$ cat config.mk
export PLATFORM = asap7
export DESIGN_NAME = uart_rx_param
export DESIGN_NICKNAME = d
export VERILOG_FILES = /design/src/rtl/uart_rx_param_pkg.sv /design/src/rtl/uart_rx_baud_cnt.sv /design/src/rtl/uart_rx_param.sv
export SDC_FILE = /design/constraint.sdc
export NUM_CORES = 1
export LEC_CHECK = 0
export BUFFER_PORTS_ARGS = -buffer_cell BUFx4_ASAP7_75t_R
export CAP_MARGIN = 20
export CORE_MARGIN = 0.5
export CORE_UTILIZATION = 44
export CORNER = WC
export CTS_BUF_LIST = BUFx8_ASAP7_75t_R BUFx16f_ASAP7_75t_R
export CTS_CLUSTER_SIZE = 16
export DETAILED_ROUTE_END_ITERATION = 10
export SYNTH_ARGS = -nofsm -noshare
export SYNTH_HDL_FRONTEND = slang
export SYNTH_HIERARCHICAL = 1
export SYNTH_MINIMUM_KEEP_SIZE = 0
export SYNTH_SLANG_ARGS = --single-unit
$ cat constraint.sdc
# times in ps, capacitances in fF
create_clock -name clk -period 839 [get_ports clk]
set_input_delay 83.9 -clock clk [delete_from_list [all_inputs] [get_ports clk]]
set_output_delay 83.9 -clock clk [all_outputs]
set_load 5 [all_outputs]
$ cat src/rtl/uart_rx_param_pkg.sv
// -----------------------------------------------------------------------------
// uart_rx_param_pkg
//   Shared definitions for the parametrised UART receiver.
//   - uart_rx_state_t : receiver FSM state encoding (also exported for debug)
//   - UART_BAUD_DIV_DEFAULT : clk cycles per bit for 50 MHz / 115200 baud
// -----------------------------------------------------------------------------
package uart_rx_param_pkg;

  typedef enum logic [2:0] {
    IDLE      = 3'd0,
    START     = 3'd1,
    DATA      = 3'd2,
    PARITY    = 3'd3,
    STOP      = 3'd4,
    WAIT_IDLE = 3'd5
  } uart_rx_state_t;

  localparam int UART_BAUD_DIV_DEFAULT = 434;

endpackage

$ cat src/rtl/uart_rx_baud_cnt.sv
// -----------------------------------------------------------------------------
// uart_rx_baud_cnt
//   Free-running bit-period counter with synchronous clear. Counts
//   0..BAUD_DIV-1 and wraps, so a state that stays put sees full_tick once
//   per bit period.
// Ports
//   clk        in  system clock
//   rst        in  synchronous, active-high reset
//   clr        in  restart the period at 0 on the next edge
//   half_tick  out count is at the last cycle of the first half period
//   full_tick  out count is at the last cycle of the full period
// -----------------------------------------------------------------------------
module uart_rx_baud_cnt
  import uart_rx_param_pkg::*;
#(
  parameter int BAUD_DIV = UART_BAUD_DIV_DEFAULT
) (
  input  logic clk,
  input  logic rst,
  input  logic clr,
  output logic half_tick,
  output logic full_tick
);

  localparam int CW = $clog2(BAUD_DIV);
  localparam logic [CW-1:0] HALF_LAST = CW'(BAUD_DIV / 2 - 1);
  localparam logic [CW-1:0] FULL_LAST = CW'(BAUD_DIV - 1);

  logic [CW-1:0] cnt;

  assign half_tick = (cnt == HALF_LAST);
  assign full_tick = (cnt == FULL_LAST);

  always_ff @(posedge clk) begin
    if (rst || clr) begin
      cnt <= '0;
    end else if (full_tick) begin
      cnt <= '0;
    end else begin
      cnt <= cnt + CW'(1);
    end
  end

endmodule

$ cat src/rtl/uart_rx_param.sv
// -----------------------------------------------------------------------------
// uart_rx_param
//   Parametrised UART receiver: 2-FF synchroniser, start-bit glitch rejection,
//   LSB-first shift register, optional parity check, frame/overrun reporting
//   and a valid/ready output holding register.
//   Optional feature macro: UART_RX_PARITY_EN (adds the parity bit / PARITY
//   state; when undefined parity_err is tied to 0).
// Parameters
//   DATA_W (5..16), BAUD_DIV (>=4), STOP_BITS (1 or 2), PARITY_ODD (0 even / 1 odd)
// Ports
//   clk, rst       clock, synchronous active-high reset
//   rx             asynchronous serial line, idle high
//   rx_data        received word, held until accepted
//   rx_valid       rx_data and flags valid
//   rx_ready       consumer accepts when rx_valid && rx_ready
//   frame_err      a sampled stop bit was 0 (qualified by rx_valid)
//   parity_err     parity mismatch (qualified by rx_valid)
//   overrun        >=1 frame dropped while the held word was pending
//   dbg_state      current receiver FSM state
// Handshake: rx_valid/rx_data/flags are stable from the cycle rx_valid rises
//   until the edge where rx_valid && rx_ready; rx_valid drops the next cycle
//   unless a new frame completes on that same edge, in which case the new word
//   is loaded and rx_valid stays high. The receiver never waits for rx_ready.
// -----------------------------------------------------------------------------
module uart_rx_param
  import uart_rx_param_pkg::*;
#(
  parameter int DATA_W     = 8,
  parameter int BAUD_DIV   = UART_BAUD_DIV_DEFAULT,
  parameter int STOP_BITS  = 1,
  parameter int PARITY_ODD = 0
) (
  input  logic              clk,
  input  logic              rst,
  input  logic              rx,
  output logic [DATA_W-1:0] rx_data,
  output logic              rx_valid,
  input  logic              rx_ready,
  output logic              frame_err,
  output logic              parity_err,
  output logic              overrun,
  output uart_rx_state_t    dbg_state
);

  localparam int BW = $clog2(DATA_W + 1);
  localparam logic [BW-1:0] LAST_DATA = BW'(DATA_W - 1);
  localparam logic [BW-1:0] LAST_STOP = BW'(STOP_BITS - 1);

  uart_rx_state_t    state, state_next;
  logic              rx_meta, rx_s, rx_s_d;
  logic [1:0]        sync_fill;
  logic              armed;
  logic              start_edge;
  logic              half_tick, full_tick, baud_clr;
  logic [BW-1:0]     bit_cnt;
  logic [DATA_W-1:0] shift;
  logic              ferr_acc;
  logic              done, done_ferr, accept, load;

  // Synchroniser. sync_fill marks when rx_s carries the real line rather
  // than its reset value; armed is only set once the real line is seen high,
  // so a line held low through reset cannot produce a start edge.
  always_ff @(posedge clk) begin
    if (rst) begin
      rx_meta   <= 1'b1;
      rx_s      <= 1'b1;
      rx_s_d    <= 1'b1;
      sync_fill <= 2'b00;
      armed     <= 1'b0;
    end else begin
      rx_meta   <= rx;
      rx_s      <= rx_meta;
      rx_s_d    <= rx_s;
      sync_fill <= {sync_fill[0], 1'b1};
      armed     <= armed | (sync_fill[1] & rx_s);
    end
  end

  assign start_edge = armed & rx_s_d & ~rx_s;

  uart_rx_baud_cnt #(.BAUD_DIV(BAUD_DIV)) u_baud (
    .clk       (clk),
    .rst       (rst),
    .clr       (baud_clr),
    .half_tick (half_tick),
    .full_tick (full_tick)
  );

  always_ff @(posedge clk) begin
    if (rst) state <= IDLE;
    else     state <= state_next;
  end

  always_comb begin
    state_next = state;
    done       = 1'b0;
    case (state)
      IDLE:      if (start_edge) state_next = START;
      START:     if (half_tick) state_next = rx_s ? IDLE : DATA;
      DATA: begin
        if (full_tick && bit_cnt == LAST_DATA) begin
`ifdef UART_RX_PARITY_EN
          state_next = PARITY;
`else
          state_next = STOP;
`endif
        end
      end
`ifdef UART_RX_PARITY_EN
      PARITY:    if (full_tick) state_next = STOP;
`endif
      STOP: begin
        if (full_tick && bit_cnt == LAST_STOP) begin
          done       = 1'b1;
          state_next = (ferr_acc | ~rx_s) ? WAIT_IDLE : IDLE;
        end
      end
      WAIT_IDLE: if (rx_s) state_next = IDLE;
      default:   state_next = IDLE;
    endcase
    // Every state entry starts a fresh bit period.
    baud_clr = (state_next != state);
  end

  assign dbg_state = state;

  always_ff @(posedge clk) begin
    if (rst) begin
      bit_cnt  <= '0;
      shift    <= '0;
      ferr_acc <= 1'b0;
    end else begin
      if (baud_clr) begin
        bit_cnt <= '0;
      end else if (full_tick && (state == DATA || state == STOP)) begin
        bit_cnt <= bit_cnt + BW'(1);
      end
      if (state == DATA && full_tick) begin
        shift <= {rx_s, shift[DATA_W-1:1]};
      end
      if (state == IDLE) begin
        ferr_acc <= 1'b0;
      end else if (state == STOP && full_tick && !rx_s) begin
        ferr_acc <= 1'b1;
      end
    end
  end

  assign done_ferr = ferr_acc | ~rx_s;
  assign accept    = rx_valid & rx_ready;
  // A completing frame is taken only if the holding register is free or is
  // being emptied on this very edge; otherwise it is dropped.
  assign load      = done & (~rx_valid | accept);

  always_ff @(posedge clk) begin
    if (rst) begin
      rx_data   <= '0;
      rx_valid  <= 1'b0;
      frame_err <= 1'b0;
      overrun   <= 1'b0;
    end else if (load) begin
      rx_data   <= shift;
      rx_valid  <= 1'b1;
      frame_err <= done_ferr;
      overrun   <= 1'b0;
    end else if (done) begin
      overrun   <= 1'b1;
    end else if (accept) begin
      rx_valid  <= 1'b0;
      frame_err <= 1'b0;
      overrun   <= 1'b0;
    end
  end

`ifdef UART_RX_PARITY_EN
  localparam logic PAR_ODD = (PARITY_ODD != 0);
  logic perr_acc;

  always_ff @(posedge clk) begin
    if (rst) begin
      perr_acc <= 1'b0;
    end else if (state == IDLE) begin
      perr_acc <= 1'b0;
    end else if (state == PARITY && full_tick) begin
      // Expected parity bit is XOR(data) ^ PAR_ODD; any difference is an error.
      perr_acc <= rx_s ^ (^shift) ^ PAR_ODD;
    end
  end

  always_ff @(posedge clk) begin
    if (rst)         parity_err <= 1'b0;
    else if (load)   parity_err <= perr_acc;
    else if (accept) parity_err <= 1'b0;
  end
`else
  logic unused_parity_cfg;
  assign unused_parity_cfg = ^PARITY_ODD;
  assign parity_err        = 1'b0;
`endif

endmodule

$ cat asap7_excerpts/config.mk
# Excerpt of asap7/config.mk
# A value set with ?= is a default, which the design's own settings replace.
export DONT_USE_CELLS          = *x1p*_ASAP7* *xp*_ASAP7*
export DONT_USE_CELLS          += SDF* ICG*
export IO_PLACER_H             ?= M4
export IO_PLACER_V             ?= M5
export PLACE_DENSITY ?= 0.60
export MIN_ROUTING_LAYER       ?= M2
export MIN_CLK_ROUTING_LAYER   ?= M4
export MAX_ROUTING_LAYER       ?= M7
$ cat asap7_excerpts/tech.lef
# Excerpt of asap7/lef/asap7_tech_1x_201209.lef
LAYER M2
  TYPE ROUTING ;
  DIRECTION HORIZONTAL ;
  WIDTH 0.018 ;
  PITCH 0.045 0.036 ;
END M2
LAYER M3
  TYPE ROUTING ;
  DIRECTION VERTICAL ;
  PITCH 0.036 ;
  WIDTH 0.018 ;
END M3
LAYER M4
  TYPE ROUTING ;
  DIRECTION HORIZONTAL ;
  PITCH 0.048 ;
  WIDTH 0.024 ;
END M4
LAYER M5
  TYPE ROUTING ;
  DIRECTION VERTICAL ;
  PITCH 0.048 ;
  WIDTH 0.024 ;
END M5
LAYER M6
  TYPE ROUTING ;
  DIRECTION HORIZONTAL ;
  PITCH 0.064 ;
  WIDTH 0.032 ;
END M6
LAYER M7
  TYPE ROUTING ;
  DIRECTION VERTICAL ;
  PITCH 0.064 ;
  WIDTH 0.032 ;
  TYPE ROUTING ;
  DIRECTION VERTICAL ;
END M7
# Excerpt of asap7/lef/asap7sc7p5t_28_R_1x_220121a.lef
SITE asap7sc7p5t
  CLASS CORE ;
  SIZE 0.054 BY 0.270 ;
END asap7sc7p5t
$ cat asap7_excerpts/setRC.tcl
# Excerpt of asap7/setRC.tcl
# Resistance in kohm and capacitance in fF, per um of wire. Final timing uses extracted values instead.
set_layer_rc -layer M2 -resistance 4.62311E-02 -capacitance 1.84542E-01
set_layer_rc -layer M3 -resistance 3.63251E-02 -capacitance 1.53955E-01
set_layer_rc -layer M4 -resistance 2.03083E-02 -capacitance 1.89434E-01
set_layer_rc -layer M5 -resistance 1.93005E-02 -capacitance 1.71593E-01
set_layer_rc -layer M6 -resistance 1.18619E-02 -capacitance 1.76146E-01
set_layer_rc -layer M7 -resistance 1.25311E-02 -capacitance 1.47030E-01
set_wire_rc -signal -resistance 3.23151E-02 -capacitance 1.73323E-01
set_wire_rc -clock -resistance 5.13971E-02 -capacitance 1.44549E-01
$ cat asap7_excerpts/cells.lib
/* An excerpt, not the whole library; the values are those that the flow read. It holds, for a
   selection of cell families, the type with the most total area after synthesis of run 1. Some
   cells of the worst setup path after synthesis of run 1 are included. Delay tables are given for
   some arcs of that path, cut to the rows and columns near its slews and loads. Of an arc's
   conditions, only those that set its delay on the path are kept. Units and nominal conditions, the
   same in each file, are given once. Everything else is left out. */
/* asap7/lib/NLDM/asap7sc7p5t_AO_RVT_SS_nldm_211120.lib.gz */
library (asap7sc7p5t_AO_RVT_SS_nldm_211120) {
  delay_model : table_lookup;
  capacitive_load_unit (1,ff);
  leakage_power_unit : "1pW";
  time_unit : "1ps";
  voltage_unit : "1V";
  nom_temperature : 100;
  nom_voltage : 0.63;
  operating_conditions (PVT_0P63V_100C) {
    process : 1;
    temperature : 100;
    voltage : 0.63;
  }
  lu_table_template (delay_template_7x7_x1) {
    variable_1 : input_net_transition;
    variable_2 : total_output_net_capacitance;
  }
  cell (AO22x1_ASAP7_75t_R) {
    area : 0.13122;
    pin (Y) {
      direction : output;
      function : "(A1 * A2) + (B1 * B2)";
      timing () {
        related_pin : "A2";
        timing_sense : positive_unate;
        timing_type : combinational;
        when : "(A1 * !B1 * B2)";
        cell_fall (delay_template_7x7_x1) {
          index_1 ("10, 20, 40");
          index_2 ("1.44, 2.88, 5.76");
          values ( \
            "43.5684, 51.9828, 66.8857", \
            "45.9847, 54.4012, 69.3013", \
            "50.7434, 59.1676, 74.0754" \
          );
        }
      }
    }
    pin (A1) {
      direction : input;
      capacitance : 0.347415;
    }
    pin (A2) {
      direction : input;
      capacitance : 0.380679;
    }
    pin (B1) {
      direction : input;
      capacitance : 0.36981;
    }
    pin (B2) {
      direction : input;
      capacitance : 0.395381;
    }
  }
}
/* asap7/lib/NLDM/asap7sc7p5t_INVBUF_RVT_SS_nldm_220122.lib.gz */
library (asap7sc7p5t_INVBUF_RVT_SS_nldm_211120) {
  lu_table_template (delay_template_7x7_x1) {
    variable_1 : input_net_transition;
    variable_2 : total_output_net_capacitance;
  }
  cell (BUFx2_ASAP7_75t_R) {
    area : 0.0729;
    leakage_power () {
      value : 1885.9;
    }
    pin (Y) {
      direction : output;
      function : "A";
    }
    pin (A) {
      direction : input;
      capacitance : 0.5065;
    }
  }
  cell (BUFx6f_ASAP7_75t_R) {
    area : 0.1458;
    pin (Y) {
      direction : output;
      function : "A";
      timing () {
        related_pin : "A";
        timing_sense : positive_unate;
        timing_type : combinational;
        cell_fall (delay_template_7x7_x1) {
          index_1 ("20, 40");
          index_2 ("2.88, 5.76");
          values ( \
            "28.8082, 32.1925", \
            "35.6888, 39.0962" \
          );
        }
      }
    }
    pin (A) {
      direction : input;
      capacitance : 1.11924;
    }
  }
  cell (INVx1_ASAP7_75t_R) {
    area : 0.04374;
    leakage_power () {
      value : 707.158;
    }
    pin (Y) {
      direction : output;
      function : "!A";
    }
    pin (A) {
      direction : input;
      capacitance : 0.578766;
    }
  }
}
/* asap7/lib/NLDM/asap7sc7p5t_OA_RVT_SS_nldm_211120.lib.gz */
library (asap7sc7p5t_OA_RVT_SS_nldm_211120) {
  cell (OA211x2_ASAP7_75t_R) {
    area : 0.11664;
    leakage_power () {
      value : 2244.72;
    }
    pin (Y) {
      direction : output;
      function : "(A1 * B * C) + (A2 * B * C)";
    }
    pin (A1) {
      direction : input;
      capacitance : 0.452518;
    }
    pin (A2) {
      direction : input;
      capacitance : 0.481403;
    }
    pin (B) {
      direction : input;
      capacitance : 0.364942;
    }
    pin (C) {
      direction : input;
      capacitance : 0.375156;
    }
  }
}
/* asap7/lib/NLDM/asap7sc7p5t_SEQ_RVT_SS_nldm_220123.lib */
library (asap7sc7p5t_SEQ_RVT_SS_nldm_220123) {
  cell (DFFHQNx1_ASAP7_75t_R) {
    area : 0.2916;
    leakage_power () {
      value : 3148.24;
    }
    pin (QN) {
      direction : output;
      function : "IQN";
    }
    pin (CLK) {
      direction : input;
      capacitance : 0.446638;
    }
    pin (D) {
      direction : input;
      capacitance : 0.524726;
    }
    ff (IQN,IQNN) {
      clocked_on : "CLK";
      next_state : "!D";
    }
  }
}
/* asap7/lib/NLDM/asap7sc7p5t_SIMPLE_RVT_SS_nldm_211120.lib.gz */
library (asap7sc7p5t_SIMPLE_RVT_SS_nldm_211120) {
  lu_table_template (delay_template_7x7_x1) {
    variable_1 : input_net_transition;
    variable_2 : total_output_net_capacitance;
  }
  cell (AND5x1_ASAP7_75t_R) {
    area : 0.11664;
    pin (Y) {
      direction : output;
      function : "(A * B * C * D * E)";
      timing () {
        related_pin : "E";
        timing_sense : positive_unate;
        timing_type : combinational;
        cell_rise (delay_template_7x7_x1) {
          index_1 ("20, 40");
          index_2 ("5.76, 11.52");
          values ( \
            "94.8604, 132.645", \
            "98.1136, 135.908" \
          );
        }
      }
    }
    pin (A) {
      direction : input;
      capacitance : 0.481024;
    }
    pin (B) {
      direction : input;
      capacitance : 0.433086;
    }
    pin (C) {
      direction : input;
      capacitance : 0.431762;
    }
    pin (D) {
      direction : input;
      capacitance : 0.431474;
    }
    pin (E) {
      direction : input;
      capacitance : 0.469494;
    }
  }
  cell (NAND2x1_ASAP7_75t_R) {
    area : 0.08748;
    leakage_power () {
      value : 1019.9;
    }
    pin (Y) {
      direction : output;
      function : "(!A) + (!B)";
    }
    pin (A) {
      direction : input;
      capacitance : 0.924899;
    }
    pin (B) {
      direction : input;
      capacitance : 0.924444;
    }
  }
  cell (NAND3x1_ASAP7_75t_R) {
    area : 0.16038;
    pin (Y) {
      direction : output;
      function : "(!A) + (!B) + (!C)";
      timing () {
        related_pin : "C";
        timing_sense : negative_unate;
        timing_type : combinational;
        cell_rise (delay_template_7x7_x1) {
          index_1 ("40, 80, 160");
          index_2 ("1.44, 2.88, 5.76");
          values ( \
            "38.0944, 47.6489, 66.283", \
            "51.6593, 62.7538, 81.597", \
            "71.0444, 86.0838, 110.443" \
          );
        }
      }
    }
    pin (A) {
      direction : input;
      capacitance : 1.2053;
    }
    pin (B) {
      direction : input;
      capacitance : 1.17111;
    }
    pin (C) {
      direction : input;
      capacitance : 1.11928;
    }
  }
  cell (NOR2x1_ASAP7_75t_R) {
    area : 0.08748;
    pin (Y) {
      direction : output;
      function : "(!A * !B)";
      timing () {
        related_pin : "B";
        timing_sense : negative_unate;
        timing_type : combinational;
        cell_fall (delay_template_7x7_x1) {
          index_1 ("40, 80");
          index_2 ("1.44, 2.88");
          values ( \
            "25.8017, 33.9297", \
            "35.2207, 46.3748" \
          );
        }
      }
    }
    pin (A) {
      direction : input;
      capacitance : 0.940205;
    }
    pin (B) {
      direction : input;
      capacitance : 0.955654;
    }
  }
}
Cells and area after synthesis of run 1, for the excerpt's cell types
Instances and area: DFFHQNx1 (number 42, area 12.247 um^2); OA211x2 (number 26, area 3.033 um^2); NAND2x1 (number 21, area 1.837 um^2); INVx1 (number 29, area 1.268 um^2); BUFx2 (number 16, area 1.166 um^2); BUFx6f (number 7, area 1.021 um^2); NOR2x1 (number 10, area 0.875 um^2); NAND3x1 (number 2, area 0.321 um^2); AND5x1 (number 2, area 0.233 um^2); AO22x1 (number 1, area 0.131 um^2); types not in the excerpt (30) (number 92, area 10.600 um^2); total (number 248, area 32.732 um^2).

Cell delays on the worst setup path before layout of run 1
OpenSTA, ideal clock, no wires.

Kind: reg2reg. Clock arrival at the launching flip-flop: 0.0 ps.

Arc by arc: DFFHQNx1 (pins CLK->QN, transitions rise->fall, slew at the input 0.0 ps, output load 1.12 fF, cell delay 71.7 ps); BUFx6f (pins A->Y, transitions fall->fall, slew at the input 35.8 ps, output load 5.48 fF, cell delay 37.3 ps); NOR2x1 (pins A->Y, transitions fall->rise, slew at the input 17.0 ps, output load 0.47 fF, cell delay 15.9 ps); AND5x1 (pins E->Y, transitions rise->rise, slew at the input 27.1 ps, output load 2.81 fF, cell delay 76.6 ps); AND2x2 (pins B->Y, transitions rise->rise, slew at the input 54.3 ps, output load 2.90 fF, cell delay 48.2 ps); INVx1 (pins A->Y, transitions rise->fall, slew at the input 29.4 ps, output load 1.85 fF, cell delay 22.4 ps); OR5x1 (pins D->Y, transitions fall->fall, slew at the input 25.0 ps, output load 1.51 fF, cell delay 81.1 ps); AO21x1 (pins A2->Y, transitions fall->fall, slew at the input 35.3 ps, output load 0.38 fF, cell delay 35.0 ps); AO22x1 (pins A2->Y, transitions fall->fall, slew at the input 12.4 ps, output load 3.42 fF, cell delay 55.4 ps); NAND3x1 (pins C->Y, transitions fall->rise, slew at the input 43.3 ps, output load 1.44 fF, cell delay 39.2 ps); NOR2x1 (pins B->Y, transitions rise->fall, slew at the input 44.4 ps, output load 2.16 fF, cell delay 31.1 ps); OA211x2 (pins B->Y, transitions fall->fall, slew at the input 32.1 ps, output load 1.12 fF, cell delay 60.4 ps); BUFx6f (pins A->Y, transitions fall->fall, slew at the input 22.9 ps, output load 0.52 fF, cell delay 27.0 ps).

Arrival: 601.3 ps. Data required time: 831.1 ps. Setup slack: 229.7 ps.

==> results of run 1 <==
metal layers:
layer / track usage, % / vias to the layer above / routed length, um
M7: 0 / - / 0
M6: 0 / 0 / 0
M5: 1.51 / 0 / 6
M4: 2.00 / 14 / 27
M3: 12.0 / 76 / 216
M2: 15.7 / 1038 / 200
M1: - / 786 / -
Yosys cell counts (2+ instances only):
master / instances / area [um2]
NAND2x1: 21 / 1.84
AND4x2: 3 / 0.350
AND2x2: 6 / 0.525
NOR2x1: 10 / 0.875
XNOR2x2: 3 / 0.481
AND5x1: 2 / 0.233
AND5x2: 2 / 0.583
OR2x2: 6 / 0.525
INVx1: 29 / 1.27
AND3x1: 7 / 0.612
INVx2: 2 / 0.117
XOR2x2: 3 / 0.481
BUFx3: 12 / 1.05
OR5x1: 4 / 0.467
BUFx2: 16 / 1.17
BUFx6f: 7 / 1.02
AOI221x1: 3 / 0.612
BUFx4f: 2 / 0.233
OA211x2: 26 / 3.03
OR3x1: 8 / 0.700
DFFHQNx1: 42 / 12.2
OAI21x1: 5 / 0.583
NOR2x2: 2 / 0.292
NAND3x1: 2 / 0.321
AO21x1: 3 / 0.262
OR4x1: 7 / 0.714
OA21x2: 2 / 0.204
sequential cells by signal, summed over array words and instances (netlist names):
signal,flops
u_baud/cnt,9
rx_data,8
shift,8
bit_cnt,4
dbg_state,3
sync_fill,2
armed,1
ferr_acc,1
frame_err,1
overrun,1
rx_meta,1
rx_s,1
rx_s_d,1
rx_valid,1
layout by cell type (no fill, tap or decap), types with 3 or more instances in the layout:
master    instances
AND2x2            6
AND3x1            7
AND4x2            3
AO21x1            3
AOI221x1          3
BUFx4            17
BUFx8             5
DFFHQNx1         42
INVx1            30
NAND2x1          21
NOR2x1           10
OA211x2          26
OAI21x1           5
OR2x2             6
OR3x1             8
OR4x1             7
OR5x1             4
XNOR2x2           3
XOR2x2            3
final timing paths:
kind / from / endpoint / cells past startpoint
setup / recovery: u_baud/cnt[0] / u_baud/cnt[3] / 10
hold / removal: rst / sync_fill[1] / 2
setup reg to reg: u_baud/cnt[0] / u_baud/cnt[3] / 10
hold reg to reg: rx_meta / rx_s / 1
final cells by class:
class                           instances  area share (%)
Clock inverter                          2           0.345
Multi-Input combinational cell        135            44.8
Timing Repair Buffer                   17            5.12
Tap cell                               62            5.34
Tie cell                                1           0.129
Sequential cell                        42            36.2
Inverter                               32            4.52
Clock buffer                            6            3.53
per-stage QoR:
step                      hold slack (ps)  worst slack (ps)  util [%]  std cells
after CTS                            62.1               209      47.4        297
after floorplan                      67.4               230         -        248
after detailed placement             68.5               212      45.6        289
final                                62.2               207      47.4        297
after global placement               67.5               218      45.6        289
after global routing                 61.4               183      47.4        297
cells by family after synthesis:
group,Yosys count
buffers and inverters,70
other,1
AO/OA/AOI/OAI,44
XOR/XNOR,7
flip-flops,42
AND/OR/NAND/NOR,84
power groups by stage:
stage          Clock (mW)  Sequential, mW  Combinational, mW
2_1_floorplan           0          0.0494            0.00558
3_3_place_gp            0          0.0504            0.00412
3_5_place_dp            0          0.0504            0.00410
4_1_cts            0.0392          0.0488            0.00412
5_1_grt            0.0403          0.0488            0.00430
6_report           0.0386          0.0488            0.00410
==> run metrics, run 1 <==
Initial DRC Count 40; RSZ-0062 raised after global routing false; sequential power share 53.3%; worst path required time around 900 ps; clock transition at the registers of the reported paths about 25 ps; largest net degree at the start of global routing 23; Total Power 91.5 uW; ys flop type DFFHQNx1; multi-input logic area 15.2 um2; Avg Inst Size Synth 0.132 um2; Final Cell Area around 34 um2; share of cells above drive strength 1 35.3%; antenna cells 0; fillcell total about 370; Gate power share 4.5%; compound-cell area share of the yosys netlist 16.2%; Worst Clk Skew slightly above 4 ps; worst path cell trace INVx1 > AND5x1 > AND2x2 > INVx1 > OR5x1 > AO21x1 > AO22x1 > NAND3x1 > NOR2x1 > OA211x2; Leak 461 nW; crit path time final 632 ps; Sw Ratio 20.7%; Clk Latency, worst-skew pair slightly below 70 ps; crit-path max FO 10; root buffer cell BUFx8; CTS tree done; Reg area 12.2 um2; period utilisation layout between 70% and 80%; HP Class input port to flip-flop; internal cell power 72.1 uW; fmax 1.58 GHz; area grow syn2layout 3.43%; Synth Register Bits 42; # clock sinks 42; r2r setup slk roughly 210 ps; final count of pins violating max slew 0; number of global-route vias before repair 1725; IO buf count 17; CP endpoint kind flip-flop; critical setup path kind flip-flop to flip-flop; Die Y slightly below 10 um; DR DRC count 0; HPWL after DPL 320 um; simple-gate area share of the yosys netlist 26.7%; Crit path top cell by count INVx1; Ys Warns 33; status complete, no violations; cell family with most CP delay simple AND/OR/NAND/NOR gates; largest family of logic cells by synthesized area simple AND/OR/NAND/NOR gates; drt first pass iters 2; Power Dens Cells about 2700 nW/um2; CTS Buffer Depth 2; VDD IR max approximately 1.4 mV; CP max-delay cell DFFHQNx1; die area between 90 and 100 um2; core region area 71.4 um2; Tightest Pin Transition around 210 ps; H-tree Lvls 2; DR vias 1914; Routed Antenna Nets 0; post-synthesis adder-cell area fraction 0%; gpl congestion 0.550; crit path DAT 695 ps; Hold Buf Count CTS 0; xor and xnor area share after synthesis 3.47%; slew margin rel. 33.0%; die width 9.63 um; first-pass GRT wire length 748 um; final setup fails 0; Async SR Flop Fraction 0%; Sw Pwr 18.9 uW; Post-Syn Nets 252; CTS resizes 0; crit-path max cell delay 121 ps; GRT Total Usage 6.38%; clock group share of total power around 42%; DR WL/cell 1.52 um; sequential share of the synthesized area 37.4%; post-route setup TNS 0 ps; total CTS buffers 5; Syn Std Cell Area roughly 33 um2; row count 31; post-CTS setup buffer count 0; Worst setup SP type flip-flop; I/O pin cnt 19; DP Area 32.5 um2; final WL 451 um; Via-to-Cell Ratio roughly 6.4; Starting Density 45.8%; grt total ovfl 0; Syn Inst Count 248; Buffers & Inverters on Critical Path 2; Synth cell types 40; max-cap viol count 0; nets@finish between 200 and 250; Final Hold Viols 0
Power figures use the tool's default switching activity.
==> inputs of run 2 (changes only) <==
clock period = 630 ps   (was 839 ps; I/O delays follow)
==> run 2 against run 1 <==
Power grew 38%. Largest power group unchanged. Core utilization grew 0.88 points. Critical path depth is the same. Hold slack lost 23 ps. Non-clock buffer count grew 7. Register-to-register slack lost 180 ps. Highest routed layer unchanged. Sequential share of layout area shrank 0.66 points. Final cell count grew 2.4%. Count of clock-buffer cells in the layout is the same.
==> run metrics, run 2 (synthesis gave the netlist of run 1 again) <==
worst path required time 696 ps (was 903 ps); Power Dens Cells 3650 nW/um2 (was 2700 nW/um2); critical setup path kind flip-flop to flip-flop (unchanged); biggest regs u_baud/cnt x9, rx_data x8, shift x8 (unchanged); share of cells above drive strength 1 38.0% (was 35.3%); Final Hold Viols 0 (unchanged); DR vias 1919 (was 1914); final count of pins violating max slew 0 (unchanged); largest net degree at the start of global routing 23 (unchanged); commonest cells after routing, fill and taps aside DFFHQNx1 (42), INVx1 (29), OA211x2 (26) (was DFFHQNx1 (42), INVx1 (30), OA211x2 (26)); Hold Path Stages 2 (unchanged); die area 92.6 um2 (unchanged); VDD IR max 1.33 mV (was 1.42 mV); fmax 1.65 GHz (was 1.58 GHz); DP Area 33.1 um2 (was 32.5 um2); Via-to-Cell Ratio 6.31 (was 6.44); final setup fails 0 (unchanged); Worst Clk Skew 3.74 ps (was 4.15 ps); row count 31 (unchanged); WHS 39.6 ps (was 62.2 ps); gpl congestion 0.526 (was 0.550); M4 WL 24 um (was 27 um); cell family with most CP delay simple AND/OR/NAND/NOR gates (unchanged); crit path DAT 672 ps (was 695 ps); status complete, no violations (unchanged); area grow syn2layout 5.35% (was 3.43%); Util after Layout 48.3% (was 47.4%); # clock sinks 42 (unchanged); CP max-delay cell DFFHQNx1 (unchanged); total CTS buffers 5 (unchanged); final WL 466 um (was 451 um); crit-path max cell delay 88 ps (was 121 ps); H-tree Lvls 2 (unchanged); Largest Register u_baud/cnt (unchanged); antenna cells 0 (unchanged); drt first pass iters 3 (was 2); HPWL after DPL 341 um (was 320 um); Tightest Pin Transition 209 ps (was 214 ps); clock transition at the registers of the reported paths 26 ps (was 25 ps); GRT Total Usage 6.58% (was 6.38%); DR WL/cell 1.53 um (was 1.52 um); Initial DRC Count 30 (was 40); number of global-route vias before repair 1734 (was 1725); most common cell after layout, fill and taps aside DFFHQNx1 (unchanged); root buffer cell BUFx8 (unchanged); first-pass GRT wire length 762 um (was 748 um); Crit path top cell by count INVx1 (unchanged); DR DRC count 0 (unchanged); worst reg2reg path depth 10 (unchanged); WL M3 221 um (was 216 um); IO buf count 17 (unchanged); Final Cell Area 34.5 um2 (was 33.9 um2); I/O pin cnt 19 (unchanged); slew margin rel. 34.5% (was 33.0%); critical path depth 10 (unchanged); Buffers & Inverters on Critical Path 2 (unchanged); period utilisation layout 96.1% (was 75.3%); max reg flops 9 (unchanged); Worst setup SP type flip-flop (unchanged); CTS Buffer Depth 2 (unchanged); M2 Routed Length 210 um (was 200 um); Total Power 126 uW (was 91.5 uW); HP Class input port to flip-flop (unchanged); crit-path max FO 6 (was 10); worst path cell trace INVx1 > AND5x1 > AND2x2 > INVx1 > OR5x1 > AO21x1 > AO22x1 > NAND3x1 > NOR2x1 > OA211x2 (unchanged); grt total ovfl 0 (unchanged); RSZ-0062 raised after global routing false (unchanged); CP endpoint kind flip-flop (unchanged); crit path time final 605 ps (was 632 ps); Die Y 9.63 um (unchanged); post-CTS setup buffer count 0 (unchanged); core region area 71.4 um2 (unchanged); Routed Antenna Nets 0 (unchanged); Starting Density 45.8% (unchanged); max-cap viol count 0 (unchanged); post-route setup TNS 0 ps (unchanged); Clk Latency, worst-skew pair 69 ps (was 68 ps); die width 9.63 um (unchanged); nets@finish 245 (was 238); Leak 474 nW (was 461 nW); CTS tree done (unchanged)
==> run 2: cell count changes in the layout (fill, tap and decap cells not counted), sizes merged <==
| cell | delta |
|---|---|
| BUF | +7 |
==> run 2: layout make-up <==
| type | instances | area [um2] |
|---|---|---|
| timing repair buffer | 24 | 2.25 |
| clock inverter | 2 | 0.219 |
| multi-input combinational | 135 | 15.2 |
| tap | 62 | 1.81 |
| fill | 351 | 36.9 |
| tie | 1 | 0.0437 |
| sequential | 42 | 12.2 |
| clock buffer | 6 | 1.20 |
| inverter | 32 | 1.53 |
==> run 2: power by group <==
part,internal (mW),switching (mW),total [mW]
logic,0.00289,0.00367,0.00689
clock network,0.0313,0.0236,0.0550
registers,0.0632,0.000559,0.0638
==> run 2: metal layers <==
layer | vias up | part of all wire [%] | global-route usage [%]
M1 | 802 | - | -
M2 | 1024 | 45 | 15.9
M3 | 78 | 47 | 12.6
M4 | 15 | 5.2 | 1.73
M5 | 0 | 2.1 | 1.94
M6 | 0 | 0 | 0
M7 | - | 0 | 0
==> run 2: through the flow <==
| stage | cells | worst slack, ps |
|---|---|---|
| 2_1_floorplan | 248 | 20.7 |
| 3_3_place_gp | 296 | 34.7 |
| 3_5_place_dp | 296 | 31.7 |
| 4_1_cts | 304 | 26.6 |
| 5_1_grt | 304 | 2.43 |
| 6_report | 304 | 24.8 |
==> run 2: final timing paths <==
path                                    start       endpoint  slack (ps)
worst min register to register        rx_meta           rx_s          69
worst max register to register  u_baud/cnt[8]  u_baud/cnt[1]          25
worst max-delay path            u_baud/cnt[8]  u_baud/cnt[1]          25
worst min-delay path                      rst   sync_fill[1]          40
==> run 2: what timing repair did <==
action / 4_1_cts / 5_1_grt
hold endpoints to repair: 0 / 0
endpoints found under the setup margin: 0 / 2
hold buffers: 0 / 0
resized for setup: 0 / 1
==> inputs of run 3 (changes only) <==
ABC_AREA = 1   (was not set)
GPL_TIMING_DRIVEN = 0   (was not set)
==> run 3 against run 2 <==
Worst setup slack better by 20 ps. Hold slack improved by 2.2 ps. Power decreased by 5.8%. Core utilization up 4.3 points. Final area up 17%. First-iteration DRC count up 13%. Sequential share of layout area decreased by 5.1 points. Critical path depth up 4. Clock skew about the same. Flip-flop and latch count stayed put. Die area is 6.6% higher. Final cell count rose by 15%. Critical path type unchanged.
==> run metrics, run 3 <==
crit path DAT 634 ps (was 672 ps); critical setup path kind flip-flop to flip-flop (unchanged); number of global-route vias before repair 1857 (was 1734); internal cell power 92.4 uW (was 97.4 uW); sequential power share 54.2% (was 50.8%); Synth top area share 34.9% (was 37.4%); first-pass GRT wire length 803 um (was 762 um); non-filler instance count after layout 349 (was 304); Tightest Pin Transition 120 ps (was 209 ps); root buffer cell BUFx8 (unchanged); Async SR Flop Fraction 0% (unchanged); share of cells above drive strength 1 40.4% (was 38.0%); biggest regs u_baud/cnt x9, rx_data x8, shift x8 (unchanged); count leader, synth DFFHQNx1 (unchanged); post-route setup TNS 0 ps (unchanged); final setup fails 0 (unchanged); Util after Layout 52.6% (was 48.3%); antenna cells 0 (unchanged); IO buf count 17 (unchanged); I/O pin cnt 19 (unchanged); Initial DRC Count 34 (was 30); Largest Register u_baud/cnt (unchanged); M2 Routed Length 211 um (was 210 um); largest net degree at the start of global routing 13 (was 23); fillcell total 412 (was 351); worst path required time 679 ps (was 696 ps); CP endpoint kind flip-flop (unchanged); Sw Ratio 21.5% (was 22.2%); commonest cells after routing, fill and taps aside DFFHQNx1 (42), INVx1 (36), NOR2x1 (25), NAND2x1 (25), OA21x2 (20) (was DFFHQNx1 (42), INVx1 (29), OA211x2 (26)); final count of pins violating max slew 0 (unchanged); Routed Antenna Nets 0 (unchanged); Yosys top cell by area DFFHQNx1 (unchanged); WL M3 212 um (was 221 um); CTS Buffer Depth 2 (unchanged); row count 32 (was 31); Clk Latency, worst-skew pair 67 ps (was 69 ps); Starting Density 45.9% (was 45.8%); Leak 614 nW (was 474 nW); placed cells 339 (was 296); status complete, no violations (unchanged); Worst setup SP type flip-flop (unchanged); fmax 1.71 GHz (was 1.65 GHz); Hold Path Stages 2 (unchanged); H-tree Lvls 2 (unchanged); Ys Warns 33 (unchanged); sequential share of the synthesized area 34.9% (was 37.4%); clock transition at the registers of the reported paths 24 ps (was 26 ps); Syn Inst Count 258 (was 248); crit-path max FO 5 (was 6); M4 WL 17 um (was 24 um); final WL 451 um (was 466 um); crit path time final 585 ps (was 605 ps); largest cells by area after synthesis DFFHQNx1 (35%), NOR2x1 (6.5%), NAND2x1 (6.2%), OA21x2 (5.8%), INVx1 (4.5%) (was DFFHQNx1 (37%), OA211x2 (9.3%), NAND2x1 (5.6%), INVx1 (3.9%), BUFx2 (3.6%)); most common cell after layout, fill and taps aside DFFHQNx1 (unchanged); GRT Total Usage 6.25% (was 6.58%); core region area 76.5 um2 (was 71.4 um2); Worst Clk Skew 3.70 ps (was 3.74 ps); clock group share of total power 38.8% (was 43.7%); Synth Register Bits 42 (unchanged); multi-input logic area 18.1 um2 (was 15.2 um2); synth cell count leaders DFFHQNx1 (42), INVx1 (36), NOR2x1 (26), NAND2x1 (25), OA21x2 (20) (was DFFHQNx1 (42), INVx1 (29), OA211x2 (26), NAND2x1 (21), BUFx2 (16)); Power Dens Cells 2950 nW/um2 (was 3650 nW/um2); Via-to-Cell Ratio 5.52 (was 6.31); DR vias 1925 (was 1919); CTS tree done (unchanged); VDD IR max 1.20 mV (was 1.33 mV); area grow syn2layout 14.5% (was 5.35%); Die Y 9.94 um (was 9.63 um); RSZ-0062 raised after global routing false (unchanged); gpl congestion 0.539 (was 0.526); ys flop type DFFHQNx1 (unchanged); # clock sinks 42 (unchanged); Final Hold Viols 0 (unchanged); die width 9.94 um (was 9.63 um); drt first pass iters 2 (was 3); Reg area 12.2 um2 (unchanged); DR DRC count 0 (unchanged); HPWL after DPL 349 um (was 341 um); Sw Pwr 25.5 uW (was 27.9 uW); Avg Inst Size Synth 0.136 um2 (was 0.132 um2); Post-Syn Nets 262 (was 252); HP Class input port to flip-flop (unchanged); Hold Buf Count CTS 0 (unchanged); Gate power share 7.0% (was 5.5%); Synth cell types 35 (was 40); grt total ovfl 0 (unchanged); DR WL/cell 1.29 um (was 1.53 um); worst reg2reg path depth 14 (was 10); period utilisation layout 92.8% (was 96.1%); max reg flops 9 (unchanged); nets@finish 289 (was 245); die area 98.7 um2 (was 92.6 um2); Syn Std Cell Area 35.1 um2 (was 32.7 um2); max-cap viol count 0 (unchanged); total CTS buffers 5 (unchanged); slew margin rel. 62.6% (was 34.5%)
==> run 3: final cells by class <==
cell class,count,share of cell area [%]
buffer,19,6.71
timing repair buffer,20,5.07
tap,64,4.64
clock inverter,1,0.181
inverter,43,5.29
clock buffer,6,2.61
multi-input combinational,153,44.9
sequential,42,30.4
tie,1,0.109
==> run 3: worst max-delay path: stages, from the launching register on <==
cell,delay (ps)
DFFHQNx1,100
INVx2,25
NOR2x1,24
NAND2x1,39
NOR2x2,43
NAND3x2,43
NOR2x2,35
AOI21x1,24
NOR2x1,27
AOI21x1,33
NAND3x2,45
NOR2x1,31
OAI21x1,27
BUFx3,42
NOR2x1,19
==> run 3: power by group through the flow <==
stage | clock (mW) | sequential, mW | combinational (mW)
floorplan | 0 | 0.0663 | 0.00653
global placement | 0 | 0.0664 | 0.00769
detailed placement | 0 | 0.0664 | 0.00769
CTS | 0.0470 | 0.0643 | 0.00772
global route | 0.0488 | 0.0643 | 0.00866
finish | 0.0460 | 0.0642 | 0.00827
==> run 3: timing repair <==
item / CTS / global route
setup buffers: 0 / 3
endpoints found under the setup margin: 0 / 9
hold endpoints to repair: 0 / 0
gates resized for setup: 0 / 1
==> run 3: final timing paths <==
kind / end / from / slack [ps]
hold / removal: rx_meta / rx / 42
hold reg to reg: rx_s / rx_meta / 68
setup reg to reg: u_baud/cnt[7] / u_baud/cnt[2] / 45
setup / recovery: u_baud/cnt[7] / u_baud/cnt[2] / 45
==> run 3: kinds of logic (layout without fill, tap and decap cells) <==
| group | after synthesis | in the layout | synth area share [%] |
|---|---|---|---|
| flops | 42 | 42 | 34.9 |
| other cells | 1 | 1 | 0.124 |
| buf+inv | 62 | 89 | 13.7 |
| simple gates | 89 | 89 | 30.2 |
| xor+xnor | 7 | 7 | 3.20 |
| compound gates | 57 | 57 | 17.9 |
==> run 3: metrics by stage <==
stage          instance area, um2  setup slack, ps  total power, mW  hold WS (ps)
6_report                     40.2             45.2            0.119          41.8
5_1_grt                      40.2             12.5            0.122          39.1
4_1_cts                      39.9             3.21            0.119          41.1
3_5_place_dp                 38.7             7.71           0.0741          68.3
3_3_place_gp                 38.7             6.86           0.0741          67.8
2_1_floorplan                35.1             53.4           0.0728          67.4
==> run 3: per-layer routing <==
metal	vias up	share of wire [%]	track usage, %
M1	845	-	-
M2	1036	47	14.9
M3	32	47	12.0
M4	12	3.8	1.99
M5	0	2.0	1.55
M6	0	0	0
M7	-	0	0
